File: src/rtl/seq_alu_pkg.sv
// Shared encodings for the sequential switch/key calculator: modes,
// per-mode operation selects and controller states.
package seq_alu_pkg;

   typedef enum logic [1:0] {
      MODE_ARITH = 2'd0,
      MODE_LOGIC = 2'd1,
      MODE_CMP   = 2'd2,
      MODE_PASS  = 2'd3
   } mode_e;

   localparam logic [1:0] OP_ADD = 2'b00;
   localparam logic [1:0] OP_SUB = 2'b01;
   localparam logic [1:0] OP_MUL = 2'b10;
   localparam logic [1:0] OP_DIV = 2'b11;

   localparam logic [1:0] OP_AND = 2'b00;
   localparam logic [1:0] OP_OR  = 2'b01;
   localparam logic [1:0] OP_XOR = 2'b10;
   localparam logic [1:0] OP_NOT = 2'b11;

   localparam logic [1:0] OP_EQ  = 2'b00;
   localparam logic [1:0] OP_GT  = 2'b01;
   localparam logic [1:0] OP_LT  = 2'b10;
   localparam logic [1:0] OP_MAX = 2'b11;

   typedef enum logic [1:0] {
      ST_IDLE = 2'd0,
      ST_EXEC = 2'd1,
      ST_ITER = 2'd2
   } state_e;

endpackage

File: src/rtl/seq_alu_calc_key_debounce.sv
// Debouncer for one active-low board key: two-flop synchroniser, run-length
// counter against the stable level, and a one-cycle pulse on each accepted press.
module key_debounce #(
   parameter int DEBOUNCE_CYCLES = 50000
) (
   input  logic i_clk,
   input  logic i_rst,
   input  logic i_key_n,
   output logic o_press
);

   localparam int CNT_W = $clog2(DEBOUNCE_CYCLES + 1);
   localparam logic [CNT_W-1:0] CNT_LAST = CNT_W'(DEBOUNCE_CYCLES - 1);

   logic             r_sync1;
   logic             r_sync2;
   logic             r_stable;
   logic             r_press;
   logic [CNT_W-1:0] r_cnt;
   logic             w_sample;

   assign w_sample = ~r_sync2;
   assign o_press  = r_press;

   // Synchronise, count consecutive disagreeing samples, flip the stable level.
   always_ff @(posedge i_clk) begin
      if (i_rst) begin
         r_sync1  <= 1'b1;
         r_sync2  <= 1'b1;
         r_stable <= 1'b0;
         r_press  <= 1'b0;
         r_cnt    <= {CNT_W{1'b0}};
      end else begin
         r_sync1 <= i_key_n;
         r_sync2 <= r_sync1;
         r_press <= 1'b0;
         if (w_sample != r_stable) begin
            if (r_cnt == CNT_LAST) begin
               r_stable <= w_sample;
               r_cnt    <= {CNT_W{1'b0}};
               r_press  <= w_sample;
            end else begin
               r_cnt <= r_cnt + CNT_W'(1);
            end
         end else begin
            r_cnt <= {CNT_W{1'b0}};
         end
      end
   end

endmodule

File: src/rtl/seq_alu_calc.sv
// Clocked calculator datapath between the board switches/keys and the display
// layer: mode stepping, single-cycle ops and iterative multiply/divide.
module seq_alu_calc
   import seq_alu_pkg::*;
#(
   parameter int WIDTH           = 4,
   parameter int DEBOUNCE_CYCLES = 50000
) (
   input  logic                 clk,
   input  logic                 rst,
   input  logic [1:0]           key_n,
   input  logic [WIDTH-1:0]     op_a,
   input  logic [WIDTH-1:0]     op_b,
   input  logic [1:0]           op_sel,
   output logic [1:0]           mode,
   output logic [2*WIDTH-1:0]   result,
   output logic                 ovf,
   output logic                 dz_err,
   output logic                 busy,
   output logic                 valid
);

   localparam int RW = 2 * WIDTH;
   localparam int CW = $clog2(WIDTH + 1);

   state_e            r_state;
   state_e            w_next_state;
   logic [WIDTH-1:0]  r_a;
   logic [WIDTH-1:0]  r_b;
   logic [1:0]        r_sel;
   logic [1:0]        r_lmode;
   logic [1:0]        r_mode;
   logic [RW-1:0]     r_result;
   logic              r_ovf;
   logic              r_dz;
   logic              r_busy;
   logic              r_valid;
   logic [RW-1:0]     r_acc;
   logic [RW-1:0]     r_mcand;
   logic [WIDTH-1:0]  r_mplier;
   logic [WIDTH-1:0]  r_rem;
   logic [WIDTH-1:0]  r_quo;
   logic [CW-1:0]     r_iter;

   logic              w_start_press;
   logic              w_mode_press;
   logic              w_go_iter;
   logic              w_iter_last;
   logic [WIDTH-1:0]  w_sum;
   logic [WIDTH-1:0]  w_diff;
   logic [RW-1:0]     w_exec_result;
   logic              w_exec_ovf;
   logic              w_exec_dz;
   logic [RW-1:0]     w_mul_acc_next;
   logic [WIDTH:0]    w_div_shift;
   logic              w_div_ge;
   logic [WIDTH-1:0]  w_div_rem_next;
   logic [WIDTH-1:0]  w_div_quo_next;

   key_debounce #(.DEBOUNCE_CYCLES(DEBOUNCE_CYCLES)) u_start_key (
      .i_clk   (clk),
      .i_rst   (rst),
      .i_key_n (key_n[0]),
      .o_press (w_start_press)
   );

   key_debounce #(.DEBOUNCE_CYCLES(DEBOUNCE_CYCLES)) u_mode_key (
      .i_clk   (clk),
      .i_rst   (rst),
      .i_key_n (key_n[1]),
      .o_press (w_mode_press)
   );

   // Divide by zero never iterates; it completes through EXEC with the error flag.
   assign w_go_iter   = (r_mode == MODE_ARITH) &&
                        ((op_sel == OP_MUL) || ((op_sel == OP_DIV) && (op_b != {WIDTH{1'b0}})));
   assign w_iter_last = (r_iter == CW'(WIDTH - 1));
   assign w_sum       = r_a + r_b;
   assign w_diff      = r_a - r_b;

   assign w_mul_acc_next = r_acc + (r_mplier[0] ? r_mcand : {RW{1'b0}});
   assign w_div_shift    = {r_rem, r_quo[WIDTH-1]};
   assign w_div_ge       = (w_div_shift >= {1'b0, r_b});
   assign w_div_rem_next = w_div_ge ? WIDTH'(w_div_shift - {1'b0, r_b}) : w_div_shift[WIDTH-1:0];
   assign w_div_quo_next = {r_quo[WIDTH-2:0], w_div_ge};

   assign mode   = r_mode;
   assign result = r_result;
   assign ovf    = r_ovf;
   assign dz_err = r_dz;
   assign busy   = r_busy;
   assign valid  = r_valid;

   // Controller state register.
   always_ff @(posedge clk) begin
      if (rst) begin
         r_state <= ST_IDLE;
      end else begin
         r_state <= w_next_state;
      end
   end

   // Controller next-state logic.
   always_comb begin
      w_next_state = r_state;
      case (r_state)
         ST_IDLE: begin
            if (w_start_press) begin
               w_next_state = w_go_iter ? ST_ITER : ST_EXEC;
            end else begin
               w_next_state = ST_IDLE;
            end
         end
         ST_EXEC: w_next_state = ST_IDLE;
         ST_ITER: begin
            if (w_iter_last) begin
               w_next_state = ST_IDLE;
            end else begin
               w_next_state = ST_ITER;
            end
         end
         default: w_next_state = ST_IDLE;
      endcase
   end

   // Single-cycle results from the latched operands.
   always_comb begin
      w_exec_result = {RW{1'b0}};
      w_exec_ovf    = 1'b0;
      w_exec_dz     = 1'b0;
      case (r_lmode)
         MODE_ARITH: begin
            case (r_sel)
               OP_ADD: begin
                  w_exec_result = {{WIDTH{w_sum[WIDTH-1]}}, w_sum};
                  w_exec_ovf    = (r_a[WIDTH-1] == r_b[WIDTH-1]) && (w_sum[WIDTH-1] != r_a[WIDTH-1]);
               end
               OP_SUB: begin
                  w_exec_result = {{WIDTH{w_diff[WIDTH-1]}}, w_diff};
                  w_exec_ovf    = (r_a[WIDTH-1] != r_b[WIDTH-1]) && (w_diff[WIDTH-1] != r_a[WIDTH-1]);
               end
               OP_DIV: begin
                  w_exec_result = {RW{1'b1}};
                  w_exec_dz     = 1'b1;
               end
               default: w_exec_result = {RW{1'b0}};
            endcase
         end
         MODE_LOGIC: begin
            case (r_sel)
               OP_AND:  w_exec_result = {{WIDTH{1'b0}}, r_a & r_b};
               OP_OR:   w_exec_result = {{WIDTH{1'b0}}, r_a | r_b};
               OP_XOR:  w_exec_result = {{WIDTH{1'b0}}, r_a ^ r_b};
               default: w_exec_result = {{WIDTH{1'b0}}, ~r_a};
            endcase
         end
         MODE_CMP: begin
            case (r_sel)
               OP_EQ:   w_exec_result = {{(RW-1){1'b0}}, (r_a == r_b)};
               OP_GT:   w_exec_result = {{(RW-1){1'b0}}, (r_a > r_b)};
               OP_LT:   w_exec_result = {{(RW-1){1'b0}}, (r_a < r_b)};
               default: w_exec_result = {{WIDTH{1'b0}}, ((r_a > r_b) ? r_a : r_b)};
            endcase
         end
         MODE_PASS: w_exec_result = {r_b, r_a};
         default:   w_exec_result = {RW{1'b0}};
      endcase
   end

   // Operand latch, mode stepping, iteration datapath and registered outputs.
   always_ff @(posedge clk) begin
      if (rst) begin
         r_a      <= {WIDTH{1'b0}};
         r_b      <= {WIDTH{1'b0}};
         r_sel    <= 2'b00;
         r_lmode  <= 2'b00;
         r_mode   <= 2'b00;
         r_result <= {RW{1'b0}};
         r_ovf    <= 1'b0;
         r_dz     <= 1'b0;
         r_busy   <= 1'b0;
         r_valid  <= 1'b0;
         r_acc    <= {RW{1'b0}};
         r_mcand  <= {RW{1'b0}};
         r_mplier <= {WIDTH{1'b0}};
         r_rem    <= {WIDTH{1'b0}};
         r_quo    <= {WIDTH{1'b0}};
         r_iter   <= {CW{1'b0}};
      end else begin
         r_valid <= 1'b0;
         case (r_state)
            ST_IDLE: begin
               if (w_start_press) begin
                  r_a      <= op_a;
                  r_b      <= op_b;
                  r_sel    <= op_sel;
                  r_lmode  <= r_mode;
                  r_busy   <= 1'b1;
                  r_acc    <= {RW{1'b0}};
                  r_mcand  <= {{WIDTH{1'b0}}, op_a};
                  r_mplier <= op_b;
                  r_rem    <= {WIDTH{1'b0}};
                  r_quo    <= op_a;
                  r_iter   <= {CW{1'b0}};
               end else if (w_mode_press) begin
                  r_mode <= r_mode + 2'd1;
               end else begin
                  r_busy <= 1'b0;
               end
            end
            ST_EXEC: begin
               r_result <= w_exec_result;
               r_ovf    <= w_exec_ovf;
               r_dz     <= w_exec_dz;
               r_valid  <= 1'b1;
               r_busy   <= 1'b0;
            end
            ST_ITER: begin
               r_acc    <= w_mul_acc_next;
               r_mcand  <= {r_mcand[RW-2:0], 1'b0};
               r_mplier <= {1'b0, r_mplier[WIDTH-1:1]};
               r_rem    <= w_div_rem_next;
               r_quo    <= w_div_quo_next;
               r_iter   <= r_iter + CW'(1);
               if (w_iter_last) begin
                  r_result <= (r_sel == OP_MUL) ? w_mul_acc_next : {w_div_rem_next, w_div_quo_next};
                  r_ovf    <= 1'b0;
                  r_dz     <= 1'b0;
                  r_valid  <= 1'b1;
                  r_busy   <= 1'b0;
               end
            end
            default: r_busy <= 1'b0;
         endcase
      end
   end

endmodule

File: config.mk
export PLATFORM = asap7
export DESIGN_NAME = seq_alu_calc
export DESIGN_NICKNAME = d
export VERILOG_FILES = /design/src/rtl/seq_alu_pkg.sv /design/src/rtl/seq_alu_calc_key_debounce.sv /design/src/rtl/seq_alu_calc.sv
export SDC_FILE = /design/constraint.sdc
export NUM_CORES = 1
export LEC_CHECK = 0
export BUFFER_PORTS_ARGS = -buffer_cell BUFx2_ASAP7_75t_R
export CAP_MARGIN = 30
export CORE_MARGIN = 2
export CORE_UTILIZATION = 60
export CORNER = BC
export CTS_CLUSTER_SIZE = 28
export DETAILED_ROUTE_END_ITERATION = 6
export MAX_ROUTING_LAYER = M5
export PLACE_DENSITY_LB_ADDON = 0.15
export SETUP_SLACK_MARGIN = 40.0
export SYNTH_ARGS = -nofsm -noshare
export SYNTH_HDL_FRONTEND = slang
export SYNTH_SLANG_ARGS = --single-unit
File: constraint.sdc
# times in ps, capacitances in fF
create_clock -name clk -period 605 [get_ports clk]
set_input_delay 121 -clock clk [delete_from_list [all_inputs] [get_ports clk]]
set_output_delay 121 -clock clk [all_outputs]
set_load 2 [all_outputs]
File: asap7_excerpts/config.mk
# Some lines of asap7/config.mk
# A value set with ?= is a default, which the design's own settings replace.
export DONT_USE_CELLS          = *x1p*_ASAP7* *xp*_ASAP7*
export DONT_USE_CELLS          += SDF* ICG*
export MIN_ROUTING_LAYER       ?= M2
export MIN_CLK_ROUTING_LAYER   ?= M4
export MAX_ROUTING_LAYER       ?= M7
File: asap7_excerpts/tech.lef
# Some lines of asap7/lef/asap7_tech_1x_201209.lef
LAYER M1
  TYPE ROUTING ;
  DIRECTION VERTICAL ;
  PITCH 0.036 ;
  WIDTH 0.018 ;
END M1
LAYER M2
  TYPE ROUTING ;
  DIRECTION HORIZONTAL ;
  WIDTH 0.018 ;
  PITCH 0.045 0.036 ;
END M2
LAYER M3
  TYPE ROUTING ;
  DIRECTION VERTICAL ;
  PITCH 0.036 ;
  WIDTH 0.018 ;
END M3
LAYER M4
  TYPE ROUTING ;
  DIRECTION HORIZONTAL ;
  PITCH 0.048 ;
  WIDTH 0.024 ;
END M4
LAYER M5
  TYPE ROUTING ;
  DIRECTION VERTICAL ;
  PITCH 0.048 ;
  WIDTH 0.024 ;
END M5
LAYER M6
  TYPE ROUTING ;
  DIRECTION HORIZONTAL ;
  PITCH 0.064 ;
  WIDTH 0.032 ;
END M6
LAYER M7
  TYPE ROUTING ;
  DIRECTION VERTICAL ;
  PITCH 0.064 ;
  WIDTH 0.032 ;
  TYPE ROUTING ;
  DIRECTION VERTICAL ;
END M7
# Some lines of asap7/lef/asap7sc7p5t_28_R_1x_220121a.lef
SITE asap7sc7p5t
  CLASS CORE ;
  SIZE 0.054 BY 0.270 ;
END asap7sc7p5t
File: asap7_excerpts/setRC.tcl
# Some lines of asap7/setRC.tcl
# kohm/um and fF/um, for estimates until the routed wires are extracted.
set_layer_rc -layer M2 -resistance 4.62311E-02 -capacitance 1.84542E-01
set_layer_rc -layer M3 -resistance 3.63251E-02 -capacitance 1.53955E-01
set_layer_rc -layer M4 -resistance 2.03083E-02 -capacitance 1.89434E-01
set_layer_rc -layer M5 -resistance 1.93005E-02 -capacitance 1.71593E-01
set_layer_rc -layer M6 -resistance 1.18619E-02 -capacitance 1.76146E-01
set_layer_rc -layer M7 -resistance 1.25311E-02 -capacitance 1.47030E-01
set_wire_rc -signal -resistance 3.23151E-02 -capacitance 1.73323E-01
set_wire_rc -clock -resistance 5.13971E-02 -capacitance 1.44549E-01
File: asap7_excerpts/cells.lib
/* Parts of the Liberty data used for synthesis and timing (excerpt, values as in the source). It
   holds, for a selection of cell families, the type with the most instances after synthesis of the
   first run. It also covers part of the worst setup path after layout of the first run. Some of
   that path's arcs have their delay table, in full. Of an arc's conditions, only those that set its
   delay on the path are kept. All files have the units and conditions of the first. Other cells,
   attributes and tables are omitted. */
/* asap7/lib/NLDM/asap7sc7p5t_INVBUF_RVT_FF_nldm_220122.lib.gz */
library (asap7sc7p5t_INVBUF_RVT_FF_nldm_211120) {
  delay_model : table_lookup;
  capacitive_load_unit (1,ff);
  leakage_power_unit : "1pW";
  time_unit : "1ps";
  voltage_unit : "1V";
  nom_temperature : 0;
  nom_voltage : 0.77;
  operating_conditions (PVT_0P77V_0C) {
    process : 1;
    temperature : 0;
    voltage : 0.77;
  }
  cell (INVx1_ASAP7_75t_R) {
    area : 0.04374;
    leakage_power () {
      value : 32.6162;
    }
    pin (Y) {
      direction : output;
      function : "!A";
    }
    pin (A) {
      direction : input;
      capacitance : 0.683716;
    }
  }
}
/* asap7/lib/NLDM/asap7sc7p5t_OA_RVT_FF_nldm_211120.lib.gz */
library (asap7sc7p5t_OA_RVT_FF_nldm_211120) {
  lu_table_template (delay_template_7x7_x1) {
    variable_1 : input_net_transition;
    variable_2 : total_output_net_capacitance;
  }
  cell (OA21x2_ASAP7_75t_R) {
    area : 0.10206;
    pin (Y) {
      direction : output;
      function : "(A1 * B) + (A2 * B)";
      timing () {
        related_pin : "A2";
        timing_sense : positive_unate;
        timing_type : combinational;
        cell_rise (delay_template_7x7_x1) {
          index_1 ("5, 10, 20, 40, 80, 160, 320");
          index_2 ("1.44, 2.88, 5.76, 11.52, 23.04, 46.08, 92.16");
          values ( \
            "15.2143, 17.7537, 22.1247, 30.0631, 45.4002, 75.8248, 136.576", \
            "16.5926, 19.1316, 23.4977, 31.4478, 46.7988, 77.2226, 137.975", \
            "19.3188, 21.8512, 26.2193, 34.1652, 49.5141, 79.9477, 140.704", \
            "23.0486, 25.6471, 30.0836, 38.1596, 53.4996, 83.9296, 144.691", \
            "27.9889, 30.6304, 35.08, 43.1209, 58.5988, 89.0958, 149.844", \
            "34.1235, 36.9987, 41.5767, 49.6588, 64.9275, 95.4723, 156.282", \
            "41.4966, 44.7201, 49.645, 57.9895, 73.3779, 103.632, 164.604" \
          );
        }
      }
    }
    pin (A1) {
      direction : input;
      capacitance : 0.618357;
    }
    pin (A2) {
      direction : input;
      capacitance : 0.64849;
    }
    pin (B) {
      direction : input;
      capacitance : 0.636321;
    }
  }
}
/* asap7/lib/NLDM/asap7sc7p5t_SIMPLE_RVT_FF_nldm_211120.lib.gz */
library (asap7sc7p5t_SIMPLE_RVT_FF_nldm_250407) {
  lu_table_template (delay_template_7x7) {
    variable_1 : input_net_transition;
    variable_2 : total_output_net_capacitance;
  }
  cell (AND3x1_ASAP7_75t_R) {
    area : 0.08748;
    cell_leakage_power : 64.4823;
    leakage_power () {
      value : 64.4823;
    }
    pin (Y) {
      direction : output;
      function : "(A * B * C)";
    }
    pin (A) {
      direction : input;
      capacitance : 0.653322;
    }
    pin (B) {
      direction : input;
      capacitance : 0.612447;
    }
    pin (C) {
      direction : input;
      capacitance : 0.645417;
    }
  }
  cell (FAx1_ASAP7_75t_R) {
    area : 0.20412;
    pin (CON) {
      direction : output;
      function : "(!A * !B) + (!A * !CI) + (!B * !CI)";
      timing () {
        related_pin : "CI";
        timing_sense : negative_unate;
        timing_type : combinational;
        when : "(!A * B)";
        cell_rise (delay_template_7x7) {
          index_1 ("5, 10, 20, 40, 80, 160, 320");
          index_2 ("0.72, 1.44, 2.88, 5.76, 11.52, 23.04, 46.08");
          values ( \
            "13.4748, 17.357, 24.9282, 39.8634, 69.5852, 128.93, 247.564", \
            "14.9002, 18.8075, 26.4331, 41.4159, 71.1427, 130.533, 249.192", \
            "17.9819, 21.8717, 29.5052, 44.5427, 74.3594, 133.754, 252.422", \
            "23.0376, 27.7676, 35.8551, 50.8996, 80.7694, 140.195, 258.893", \
            "29.8491, 36.0523, 46.5197, 63.7903, 93.7402, 153.196, 271.911", \
            "39.5308, 47.439, 60.9668, 83.2717, 119.301, 179.353, 298.026", \
            "53.6574, 63.7387, 81.1901, 110.409, 157.159, 230.078, 350.627" \
          );
        }
      }
    }
    pin (SN) {
      direction : output;
      function : "(A * B * !CI) + (A * !B * CI) + (!A * B * CI) + (!A * !B * !CI)";
    }
    pin (A) {
      direction : input;
      capacitance : 2.04328;
    }
    pin (B) {
      direction : input;
      capacitance : 2.24198;
    }
    pin (CI) {
      direction : input;
      capacitance : 1.65129;
    }
  }
  cell (NAND2x1_ASAP7_75t_R) {
    area : 0.08748;
    cell_leakage_power : 73.0228;
    leakage_power () {
      value : 73.0228;
    }
    pin (Y) {
      direction : output;
      function : "(!A) + (!B)";
    }
    pin (A) {
      direction : input;
      capacitance : 1.07898;
    }
    pin (B) {
      direction : input;
      capacitance : 1.08055;
    }
  }
  cell (OR3x1_ASAP7_75t_R) {
    area : 0.08748;
    cell_leakage_power : 72.8067;
    leakage_power () {
      value : 72.8067;
    }
    pin (Y) {
      direction : output;
      function : "(A) + (B) + (C)";
    }
    pin (A) {
      direction : input;
      capacitance : 0.653695;
    }
    pin (B) {
      direction : input;
      capacitance : 0.613187;
    }
    pin (C) {
      direction : input;
      capacitance : 0.646268;
    }
  }
  cell (XNOR2x2_ASAP7_75t_R) {
    area : 0.16038;
    pin (Y) {
      direction : output;
      function : "(A * B) + (!A * !B)";
      timing () {
        related_pin : "B";
        timing_sense : non_unate;
        timing_type : combinational;
        cell_rise (delay_template_7x7) {
          index_1 ("5, 10, 20, 40, 80, 160, 320");
          index_2 ("1.44, 2.88, 5.76, 11.52, 23.04, 46.08, 92.16");
          values ( \
            "20.2804, 22.5535, 26.6155, 34.3538, 49.5949, 79.9903, 140.713", \
            "21.748, 24.0141, 28.081, 35.8203, 51.0566, 81.4498, 142.173", \
            "24.3823, 26.647, 30.717, 38.4573, 53.7024, 84.1071, 144.818", \
            "27.984, 30.251, 34.3231, 42.0639, 57.2969, 87.6904, 148.423", \
            "33.1852, 35.4639, 39.5367, 47.2814, 62.5536, 92.9038, 153.617", \
            "40.6356, 42.9341, 47.0218, 54.7773, 70.0252, 100.459, 161.107", \
            "51.6216, 53.9281, 58.0407, 65.8239, 81.1063, 111.496, 172.279" \
          );
        }
      }
    }
    pin (A) {
      direction : input;
      capacitance : 1.08224;
    }
    pin (B) {
      direction : input;
      capacitance : 1.01434;
    }
  }
}
/* asap7/lib/NLDM/asap7sc7p5t_SEQ_RVT_FF_nldm_220123.lib */
library (asap7sc7p5t_SEQ_RVT_FF_nldm_220123) {
  cell (DFFHQNx1_ASAP7_75t_R) {
    area : 0.2916;
    leakage_power () {
      value : 150.698;
    }
    pin (QN) {
      direction : output;
      function : "IQN";
    }
    pin (CLK) {
      direction : input;
      capacitance : 0.52201;
    }
    pin (D) {
      direction : input;
      capacitance : 0.62135;
    }
    ff (IQN,IQNN) {
      clocked_on : "CLK";
      next_state : "!D";
    }
  }
}
# Word level (Yosys, flattened, before mapping)
# Index checks and enable logic that the tools add are counted.
# W data, S select, Z words.
# word_totals
wordCells	133
input_bits	14
output_inout_bits	14
ff_bits	99
# classes
n_bitwise	11
muxes	38
order_cmp	3
eq_ne	23
reduce_logical	23
add_sub_neg	8
# op_table
cell	count
$pmux W8 S2	3
$mux W8	5
$add A16 B1 Y16 const B	2
$eq A16 B16 Y1 const B	2
$pmux W8 S4	1
$pmux W4 S2	3
$pmux W4 S3	2
$pmux W8 S3	1
$mux W4	5
$eq A2 B2 Y1 const B	7
$reduce_and A2 Y1	6
$reduce_or A3 Y1	4
$pmux W1 S2	5
$add A8 B8 Y8	1
$logic_not A2 Y1	4
$sub A4 B4 Y4	2
$mux W1	7
$not A1 Y1	7
$eq A2 B1 Y1 const B	3
$mux W2	3
$pmux W3 S2	1
$ge A5 B4 Y1	1
$ne A1 B1 Y1	5
$add A4 B4 Y4	1
other kinds (21)	25

# Longest topological paths before layout
# Gate-level depths: netlist of the first run.
# logic_depth
ltp_word	7
ltp_mapped	14
depth_no_buf	13

# Cells and area by module
# A second synthesis of the first run with hierarchy kept.
# unflattened
hier_cells	657
hier_area_um2	86.664
# modules_own_cells
mod	cells_each	instances	seq_area_each_um2	area_each_um2
seq_alu_calc	479	1	17.204	59.807
key_debounce	89	2	5.832	13.428

# Least setup slack after synthesis of the first run
# OpenSTA, ideal clock, no wires.
# synth_timing
path_type	flip-flop to flip-flop
start	register r_mplier[0]
end	register r_result[6], in the netlist result[6]
arrival_ps	319.6
setup_ps	15.1
t_required_ps	589.9
synth_period_minus_slack_ps	334.7
setup_slack_ps	270.3
path_buffers	1
stages_incl_launch_ff	15
path_cell_list	DFFHQNx1 > BUFx2 > OR2x2 > FAx1 > NAND2x1 > AO21x1 > AO21x1 > OAI21x1 > FAx1 > FAx1 > XNOR2x2 > XNOR2x2 > OA21x2 > OA21x2 > OA31x2
# synth_via
elab_chain_len	5
# synth_rtl
item	line	source
start: declaration	seq_alu_calc.sv:40	logic [WIDTH-1:0] r_mplier;
start signal: assignment	seq_alu_calc.sv:185	r_mplier <= {WIDTH{1'b0}};
start signal: assignment	seq_alu_calc.sv:201	r_mplier <= op_b;
start signal: assignment	seq_alu_calc.sv:221	r_mplier <= {1'b0, r_mplier[WIDTH-1:1]};
$mux W8	seq_alu_calc.sv:81	assign w_mul_acc_next = r_acc + (r_mplier[0] ? r_mcand : {RW{1'b0}});
$add A8 B8 Y8	seq_alu_calc.sv:81	
$mux W8	seq_alu_calc.sv:226	r_result <= (r_sel == OP_MUL) ? w_mul_acc_next : {w_div_rem_next, w_div_quo_next};
$mux W8	seq_alu_calc.sv:225	if (w_iter_last) begin
$pmux W8 S2	seq_alu_calc.sv:191	case (r_state)
end signal: assignment	seq_alu_calc.sv:178	r_result <= {RW{1'b0}};
end signal: assignment	seq_alu_calc.sv:212	r_result <= w_exec_result;
end signal: assignment	seq_alu_calc.sv:226	
end: declaration	seq_alu_calc.sv:33	logic [RW-1:0] r_result;
# No other way between the ends. The select of a mux whose other input is x is not followed.
# A chain may end at the register's enable or synchronous reset.

# Final worst setup path of the first run
# Ends and elaborated chain as after synthesis.

# Use of the excerpt's cells after synthesis of the first run
# synth_cell_usage
cell	count	total_area_um2
DFFHQNx1	99	28.868
NAND2x1	54	4.724
INVx1	54	2.362
OR3x1	38	3.324
AND3x1	37	3.237
OA21x2	26	2.654
FAx1	10	2.041
XNOR2x2	10	1.604
types not in the excerpt (26)	274	29.335
total	602	78.149

# Cell delays on the worst setup path of the routed design of the first run
# With extracted wires. A load is pins plus wire; the timer also models wire resistance, so a delay can differ from the table's value at that load.
# layout_launch
path_type	flip-flop to flip-flop
launch_clk_at_ps	49.3
# layout_arcs
cell	pins	edges	input_wire_delay_ps	input_transition_ps	load_cap_fF	arc_delay_ps	t_out_ps
DFFHQNx1	CLK->QN	rise->fall	0.0	20.8	13.11	72.3	121.6
OR3x1	A->Y	fall->fall	1.5	76.9	2.86	39.6	162.7
FAx1	CI->CON	fall->rise	0.2	20.6	3.65	33.5	196.4
NAND2x1	B->Y	rise->fall	0.4	57.1	1.87	15.0	211.8
AO21x1	A2->Y	fall->fall	0.2	21.1	0.72	17.7	229.6
AO21x1	A2->Y	fall->fall	0.1	7.9	1.55	16.7	246.4
OAI21x1	B->Y	fall->rise	0.1	12.5	1.91	8.3	254.9
FAx1	CI->CON	rise->fall	0.2	24.2	1.76	20.9	276.0
FAx1	CI->CON	fall->rise	0.1	28.6	1.13	22.6	298.7
XNOR2x2	A->Y	rise->fall	0.1	32.3	2.42	31.9	330.6
XNOR2x2	B->Y	fall->rise	0.2	11.5	0.70	21.0	351.8
OA21x2	A2->Y	rise->rise	0.1	6.9	0.74	14.5	366.3
OA21x2	B->Y	rise->rise	0.1	8.6	1.28	16.6	382.9
OA31x2	A3->Y	rise->rise	0.1	8.4	0.75	17.9	401.0
# layout_path_end
arrival_ps	401.0
t_required_ps	647.4
setup_slack_ps	246.4

==> results.toml, run 1 <==
[status]
status = "completed"

[yosys]
syn-num-nets = 626
synth_seq_cells = 99
yosysUniqueCellTypes = 34
ys_seq_area_share_pct = 36.9
syn_avg_cell_area_um2 = 0.130
yosys_warnings = 1
synthCells = 602
syn-cell-area_um2 = 78.1

[worst_setup_path]
required_ps = 647
reg2reg_slack_ps = 246
reg2reg_depth = 13
crit_path_end_kind = "flop"
crit_fanout = 13
critPathArrivalTime_ps = 401
start_kind = "flop"
cp-startpoint = "r_mplier[0]"
r2r-end = "result[6]"
critPathKind = "reg -> reg"
reg2reg_from = "r_mplier[0]"
cp-endpoint = "result[6]"

[clock_network]
cts_root_buf = "BUFx4"
cts_buffer_depth = 2
clkSinkCount = 99
htreeDepth = 3
ctsHoldBuffers = 0
postCtsSetupRepairBufs = 0
clk_pin_slew_ps = 21
ctsResizeCount = 0
worstSkewPairLatency_ps = 50
numCtsBuffers = 9
cts_tree = "done"

[pwr]
power.leakage_nw = 54.0
ir_drop_uv = 2150
power.density_nw_per_um2 = 4910

[sta]
finalCriticalPeriod_ps = 359
worst_pin_slew_ps = 126
clock_skew_ps = 3.52
setup_viol = 0
setup_tns_ps = 0
clock.fmax_mhz = 2790
relSlewSlack_pct = 60.5
hold_viol = 0
setup_slack_ps = 246
fin_crit_sh_pct = 59.3
rsz0062_at_grt = "false"
maxSlewViolCount = 0

[global_routing]
grt_first_pass_wirelength_mm = 2.34
grt_max_degree = 36
grt_pass1_vias = 4813
grt_usage_pct = 9.57
grt-ovfl-total = 0

[place]
gp_congestion = 0.636
numPortBuffers = 27
post-place-ws_ps = 246
dp_hpwl_mm = 1.06

[floorplan]
core_um2 = 126
die-area_um2 = 238
num_rows = 41
start_util_pct = 62.3
die_w_um = 15.4
die_height_um = 15.4
io_pins = 28

[layout]
fin_nets = 633
synthToLayoutAreaGrowth_pct = 5.13
antennaDiodeCount = 0
drive_gt1_share_pct = 30.6

[routing]
vias = 5376
wl_mm = 1.46
via_per_inst = 7.72
drt_iter0_drc = 231
wl_per_cell_um = 2.10
drt_drc_violations_left = 0
ant_nets = 0
drtPass1Iterations = 4

[flow_run]
drv_cap = 0

[hold_path]
hold_path_class = "reg -> reg"
[metrics by stage]
step | power, mW | instance area [um2] | instances | hold slack (ps) | utilization [%]
after floorplan | 0.262 | 78.1 | 602 | 30.4 | -
after global placement | 0.265 | 80.1 | 679 | 31.0 | 63.8
after detailed placement | 0.265 | 80.4 | 680 | 30.9 | 64.0
after CTS | 0.404 | 82.2 | 696 | 28.3 | 65.4
after global routing | 0.412 | 82.2 | 696 | 29.4 | 65.4
final | 0.403 | 82.2 | 696 | 28.9 | 65.4
[layout make-up]
| type | instances | area (um2) |
|---|---|---|
| multi-input cells | 415 | 44.4 |
| fillers | 714 | 43.4 |
| flip-flops and latches | 99 | 28.9 |
| repair buffers | 30 | 2.41 |
| well taps | 82 | 2.39 |
| inverters | 54 | 2.36 |
| clock buffers | 14 | 1.57 |
| clock inverters | 2 | 0.190 |
[state kept, by name, summed over array words and instances (netlist names), 4 cells and up]
| signal | flops |
|---|---|
| result | 8 |
| u_start_key.r_cnt | 16 |
| r_rem | 4 |
| r_quo | 4 |
| r_acc | 8 |
| r_mplier | 4 |
| r_b | 4 |
| u_mode_key.r_cnt | 16 |
| r_mcand | 8 |
| r_a | 4 |
[cell usage in the layout, fill, tap and decap left out, types with 19 or more instances in the layout]
cell      instances
AND2x2           32
OR3x1            38
OR2x2            19
NAND2x1          54
AND3x1           37
INVx1            54
BUFx2            28
OA211x2          28
AO21x1           24
DFFHQNx1         99
NOR2x1           24
OA21x2           26
[cell families after synthesis]
group,share of synthesized area [%]
buffers and inverters,6.29
and+or+nand+nor,26.6
DFF,36.9
AOI/OAI and AO/OA,22.6
adders and majority gates,3.12
xor gates and xnor gates,4.51
[Yosys cell counts, drive strengths merged]
| cell | number | area (um2) |
|---|---|---|
| DFFHQN | 99 | 28.9 |
| INV | 54 | 2.36 |
| NAND2 | 54 | 4.72 |
| AND3 | 38 | 3.34 |
| OR3 | 38 | 3.32 |
| BUF | 34 | 2.55 |
| AND2 | 33 | 2.95 |
| OA211 | 28 | 3.27 |
| OA21 | 26 | 2.65 |
| AO21 | 24 | 2.10 |
| NOR2 | 24 | 2.10 |
| OR2 | 19 | 1.66 |
| OAI21 | 14 | 1.63 |
| AOI21 | 12 | 1.40 |
| XOR2 | 12 | 1.92 |
| AO32 | 10 | 1.17 |
| FA | 10 | 2.04 |
| OR4 | 10 | 1.02 |
| XNOR2 | 10 | 1.60 |
| AO221 | 9 | 1.31 |
| OAI22 | 9 | 1.31 |
| OR5 | 8 | 0.933 |
| AND4 | 7 | 0.714 |
| OA22 | 7 | 1.02 |
| AOI211 | 5 | 0.875 |
| MAJ | 3 | 0.394 |
| AO211 | 1 | 0.233 |
| AO222 | 1 | 0.175 |
| AO22 | 1 | 0.131 |
| AOI22 | 1 | 0.146 |
| OA31 | 1 | 0.219 |
[worst min path at each step]
stage,start,end,slack [ps],cells past startpoint
floorplan,u_mode_key.r_sync1,u_mode_key.r_sync2,30,1
global placement,u_mode_key.r_sync1,u_mode_key.r_sync2,31,1
detailed placement,u_start_key.r_sync1,u_start_key.r_sync2,31,1
CTS,u_start_key.r_sync1,u_start_key.r_sync2,28,1
global route,u_start_key.r_sync1,u_start_key.r_sync2,29,1
finish,u_start_key.r_sync1,u_start_key.r_sync2,29,1
[layer usage]
layer	routed length, um	up-vias	share of wire [%]	global-route usage, %
M1	-	2096	-	-
M2	603	2966	41	17.7
M3	692	292	47	14.0
M4	137	22	9.4	1.87
M5	29	0	2.0	2.13
M6	0	0	0	-
M7	0	-	0	-
[worst max-delay path: stages, from the launching register on]
cell	delay, ps
DFFHQNx1	72
OR3x1	40
FAx1	34
NAND2x1	15
AO21x1	18
AO21x1	17
OAI21x1	8
FAx1	21
FAx1	23
XNOR2x2	32
XNOR2x2	21
OA21x2	14
OA21x2	17
OA31x2	18
[power breakdown]
| group | switching (mW) | leakage, nW | internal, mW |
|---|---|---|---|
| Sequential | 0.000527 | 16.2 | 0.245 |
| Clock | 0.0847 | 1.36 | 0.0633 |
| Combinational | 0.00597 | 36.5 | 0.00336 |
Note: power is estimated with default switching activity, not from simulation.
==> inputs of run 2 (changes only) <==
Settings changed: ABC_AREA set to 1, CORE_UTILIZATION 60 to 56.
Clock period 605 ps to 290 ps, I/O delays scaled along.
==> run 2 against run 1 <==
  * Synthesized cell count grew 16%
  * Non-clock buffer count grew 21
  * Cell area grew 11%
  * Die area grew 11%
  * Wire length grew 2.6%
  * Combinational power grew 130%
  * Utilization shrank 2.5 points
  * Critical path type unchanged
==> results.toml, run 2 <==
[status]
status = "completed"

[worst_setup_path]
crit_path_end_kind = "flop"
slowest_delay_ps = 51
worst_path_max_delay_cell = "DFFHQNx2"
reg2reg_from = "r_mplier[0]"
crit_fanout = 3
critical_path.cell_chain = "NOR2x2, NAND2x2, FAx1, MAJx2, MAJx2, FAx1, FAx1, INVx1, AND3x1, AOI21x1, OAI21x1, AOI21x1"
required_ps = 332
start_kind = "flop"
path_common_cell = "FAx1"
critPathArrivalTime_ps = 313
critPathKind = "reg -> reg"
cp-startpoint = "r_mplier[0]"

[pwr]
comb_power_share_pct = 2.3
p_sw_share_pct = 22.1
ir_drop_uv = 3300
power.density_nw_per_um2 = 10300
seq_power_share_pct = 54.8
power.leakage_nw = 60.9
p_int_mw = 0.728
p_sw_mw = 0.207
p_total_mw = 0.934
clockPowerShare_pct = 42.9

[global_routing]
grt_max_degree = 31
gr-usage-m2_pct = 16.8
use_m3_pct = 14.1
grt_pass1_vias = 5352
grt_first_pass_wirelength_mm = 2.50
m4_usage_pct = 1.43
grt-ovfl-total = 0
grt_usage_pct = 9.24
grt-busiest-layer = "M2"

[yosys]
synthCells = 699
yosys_warnings = 1
synth_area_leaders = "DFFHQNx1 (34%), NAND2x1 (6.9%), INVx1 (6.4%)"
synth_area_leader_cell = "DFFHQNx1"
ys_seq_area_share_pct = 34.5
yosysUniqueCellTypes = 42
synth-main-ff-cell = "DFFHQNx1"
syn-num-nets = 723
yosysTopAreaCellShare_pct = 34.5
syn_avg_cell_area_um2 = 0.120
netlist_top_cells_count = "INVx1 (123), DFFHQNx1 (99), NAND2x1 (66)"
synth_seq_cells = 99
syn-cell-area_um2 = 83.8
synth_most_common_cell = "INVx1"
synth-async-reset-ratio_pct = 0

[routing]
drtPass1Iterations = 4
drt_iter0_drc = 120
wl_mm = 1.50
via_per_inst = 6.85
wl_per_cell_um = 1.82
vias = 5641
ant_nets = 0
drt_drc_violations_left = 0

[clock_network]
clk_pin_slew_ps = 23
htreeDepth = 3
cts_tree = "done"
worstSkewPairLatency_ps = 51
clkSinkCount = 99
numCtsBuffers = 9
cts_root_buf = "BUFx4"
ctsHoldBuffers = 0
cts_buffer_depth = 2

[hold_path]
hold_path_class = "in -> reg"
hold_start = "key_n[1]"

[floorplan]
die_height_um = 16.2
die_w_um = 16.2
die-area_um2 = 263
num_rows = 44
start_util_pct = 58.1
core_um2 = 144
io_pins = 28

[layout]
fin_area_um2 = 90.9
fin_nets = 754
largestRegisters = "u_mode_key.r_cnt: 16 flops, u_start_key.r_cnt: 16 flops"
most-common-layout-cells = "INVx1 (120), DFFHQNx1 (95), NAND2x1 (65)"
mostFrequentLayoutCell = "INVx1"
instances_no_fill = 823
drive_gt1_share_pct = 28.4
synthToLayoutAreaGrowth_pct = 8.46
antennaDiodeCount = 0
postLayoutCoreUtil_pct = 63.0

[sta]
clock_skew_ps = 4.42
hold_viol = 0
setup_tns_ps = 0
maxSlewViolCount = 0
worst_pin_slew_ps = 163
clock.fmax_mhz = 3700
relSlewSlack_pct = 48.9
finalCriticalPeriod_ps = 270
fin_crit_sh_pct = 93.3
setup_viol = 0
rsz0062_at_grt = "true"

[place]
place_area_um2 = 87.2
gp_congestion = 0.636
numPortBuffers = 27
dp_hpwl_mm = 1.15
placed_cells = 797

[flow_run]
drv_cap = 0
## run 2: path summary, 6_finish.rpt
check / end / slack, ps / cells past startpoint
max: result[5] / 20 / 12
min: u_mode_key.r_sync1 / 20 / 2
max reg2reg: result[5] / 20 / 12
min reg2reg: u_start_key.r_sync2 / 31 / 1
## run 2: repair_timing
item	CTS	global route
pin swaps	1	11
setup endpoints to repair	9	9
setup buffers	1	9
resized for setup	3	4
endpoints found under the hold margin	0	0
## run 2: critical path, delay by kind of cell, from the launching register on
family / cells / cell delay (ps)
fa+ha+maj: 5 / 131
flops: 1 / 51
simple gates: 3 / 40
compound gates: 3 / 30
buf+inv: 1 / 9
## run 2: layout make-up
class | instances | area (um2)
inverter | 127 | 5.67
sequential | 99 | 28.9
fill | 780 | 53.5
multi-input combinational | 442 | 46.9
clock buffer | 13 | 2.14
timing repair buffer | 51 | 4.13
clock inverter | 3 | 0.569
tap | 88 | 2.57
## run 2: logic make-up (layout without fill, tap and decap cells)
family,count (synthesis),count (layout),share of synthesized area [%]
and+or+nand+nor,238,238,27.4
AOI/OAI and AO/OA,175,175,22.4
buffers and inverters,158,194,9.74
DFF,99,99,34.5
xor gates and xnor gates,16,16,3.10
adders and majority gates,13,13,2.91
## run 2: per-layer routing
layer,wire [um],part of all wire [%]
M2,617,41
M3,727,48
M4,118,7.9
M5,38,2.5
M6,0,0
M7,0,0
## run 2: power groups by stage
stage          combinational, mW  sequential (mW)  clock [mW]
2_1_floorplan             0.0155            0.534           0
3_3_place_gp              0.0213            0.534           0
3_5_place_dp              0.0214            0.534           0
4_1_cts                   0.0215            0.512       0.403
5_1_grt                   0.0224            0.513       0.420
6_report                  0.0212            0.512       0.401
## run 2: stage by stage
stage                     setup slack, ps  hold slack, ps
after global placement               16.5            31.0
after global routing                 7.25            16.2
after floorplan                      14.6            30.4
after detailed placement             12.7            30.9
after CTS                            13.1            17.6
final                                19.5            19.6
==> inputs of run 3 (changes only) <==
Settings changed: ABC_AREA 1 to 0.
==> run 3 against run 2 <==
  * The run now ends with setup timing unresolved
  * Wire length is 3.1% lower
  * Critical endpoint is now result[6]
  * Clock-buffer cell count is 3 lower
  * Worst hold slack worse by 0.99 ps
==> results.toml, run 3 (synthesized netlist as in run 1, its figures left out) <==
[status]
status = "finished, violations left"
violations = "setup timing"

[pwr]
p_sw_mw = 0.211
p_int_mw = 0.618
p_sw_share_pct = 25.5
comb_power_share_pct = 2.4
ir_drop_uv = 4690
clockPowerShare_pct = 35.8
seq_power_share_pct = 61.8
power.leakage_nw = 59.1
power.density_nw_per_um2 = 9680

[worst_setup_path]
critPathArrivalTime_ps = 352
critPathKind = "reg -> reg"
crit_fanout = 4
required_ps = 333
reg2reg_depth = 13
start_kind = "flop"
crit_path_end_kind = "flop"

[clock_network]
ctsHoldBuffers = 0
cts_root_buf = "BUFx4"
cts_buffer_depth = 2
clk_pin_slew_ps = 24
htreeDepth = 3
clkSinkCount = 99
numCtsBuffers = 9
cts_tree = "done"
worstSkewPairLatency_ps = 51

[routing]
drt_iter0_drc = 168
ant_nets = 0
drtPass1Iterations = 4
wl_m2_um = 608
via_per_inst = 7.53
drt_drc_violations_left = 0
wl_per_cell_um = 1.98
dr_wl_m3_um = 677
wl_mm = 1.45
routed-wl-m4_um = 153
vias = 5522

[global_routing]
grt_first_pass_wirelength_mm = 2.37
grt_pass1_vias = 4918
grt-ovfl-total = 0
grt_max_degree = 36
grt_usage_pct = 9.37

[layout]
regArea_um2 = 28.9
drive_gt1_share_pct = 34.8
postLayoutCoreUtil_pct = 63.0
multi_input_area_um2 = 44.5
largestRegisters = "u_mode_key.r_cnt: 16 flops, u_start_key.r_cnt: 16 flops"
antennaDiodeCount = 0
synthToLayoutAreaGrowth_pct = 9.66
fin_nets = 666
fillers = 769
mostFrequentLayoutCell = "DFFHQNx1"
most-common-layout-cells = "DFFHQNx1 (98), NAND2x1 (54), INVx1 (52)"

[sta]
clock.fmax_mhz = 3240
setup_slack_ps = -18.9
hold_viol = 0
clock_skew_ps = 4.23
rsz0062_at_grt = "true"
worst_pin_slew_ps = 115
fin_crit_sh_pct = 107
maxSlewViolCount = 0
finalCriticalPeriod_ps = 309
relSlewSlack_pct = 64.2
setup_viol = 1

[place]
gp_congestion = 0.669
numPortBuffers = 27
dp_hpwl_mm = 1.08
post-place-ws_ps = -24.5

[floorplan]
num_rows = 43
die-area_um2 = 250
start_util_pct = 57.4
core_um2 = 136
die_w_um = 15.8
io_pins = 28
die_height_um = 15.8

[hold_path]
hold_path_class = "in -> reg"
hold_depth = 2

[flow_run]
drv_cap = 0
## run 3: final timing paths
| check | start | endpoint | slack, ps |
|---|---|---|---|
| hold reg to reg | u_start_key.r_sync1 | u_start_key.r_sync2 | 30 |
| setup reg to reg | r_mplier[0] | result[6] | -19 |
| setup / recovery | r_mplier[0] | result[6] | -19 |
| hold / removal | key_n[0] | u_start_key.r_sync1 | 19 |
## run 3: critical path, stage by stage, from the launching register on
cell and delay, ps:
DFFHQNx1 47, OR3x1 29, FAx1 28, INVx1 9, AO221x1 20, AO21x1 17
OAI21x1 8, FAx1 19, FAx1 23, XNOR2x2 31, XNOR2x2 21, OA21x2 14
OA21x2 16, OA31x2 18
## run 3: layer usage
metal | share of wire, % | vias to the layer above | global-route usage (%)
M4 | 11 | 20 | 2.71
M3 | 47 | 329 | 13.3
M6 | 0 | 0 | -
M5 | 1.0 | 0 | 1.00
M7 | 0 | - | -
M1 | - | 2162 | -
M2 | 42 | 3011 | 18.0
## run 3: what timing repair did
action / CTS / global route
setup buffers: 5 / 5
endpoints found under the setup margin: 9 / 16
gates resized for setup: 3 / 3
pin swaps: 16 / 6
## run 3: final cells by class
class / instances / area share [%]
Clock buffer: 10 / 1.16
Sequential cell: 99 / 33.7
Inverter: 54 / 2.79
Tap cell: 86 / 2.93
Multi-Input combinational cell: 415 / 51.9
Timing Repair Buffer: 63 / 6.24
Clock inverter: 6 / 1.28
## run 3: power groups by stage
stage | Sequential [mW] | Combinational [mW] | Clock, mW
2_1_floorplan | 0.534 | 0.0138 | 0
3_3_place_gp | 0.534 | 0.0199 | 0
3_5_place_dp | 0.534 | 0.0200 | 0
4_1_cts | 0.513 | 0.0200 | 0.301
5_1_grt | 0.513 | 0.0209 | 0.314
6_report | 0.513 | 0.0198 | 0.297
## run 3: through the flow
| step | std cells | setup TNS [ps] | area (um2) | hold slack [ps] | total power [mW] |
|---|---|---|---|---|---|
| after floorplan | 602 | -45.0 | 78.3 | 30.4 | 0.548 |
| after global placement | 707 | -21.1 | 82.4 | 30.9 | 0.554 |
| after detailed placement | 707 | -30.2 | 82.4 | 30.9 | 0.554 |
| after CTS | 728 | -19.6 | 85.1 | 16.7 | 0.833 |
| after global routing | 733 | -59.4 | 85.7 | 15.3 | 0.847 |
| final | 733 | -18.9 | 85.7 | 18.6 | 0.829 |
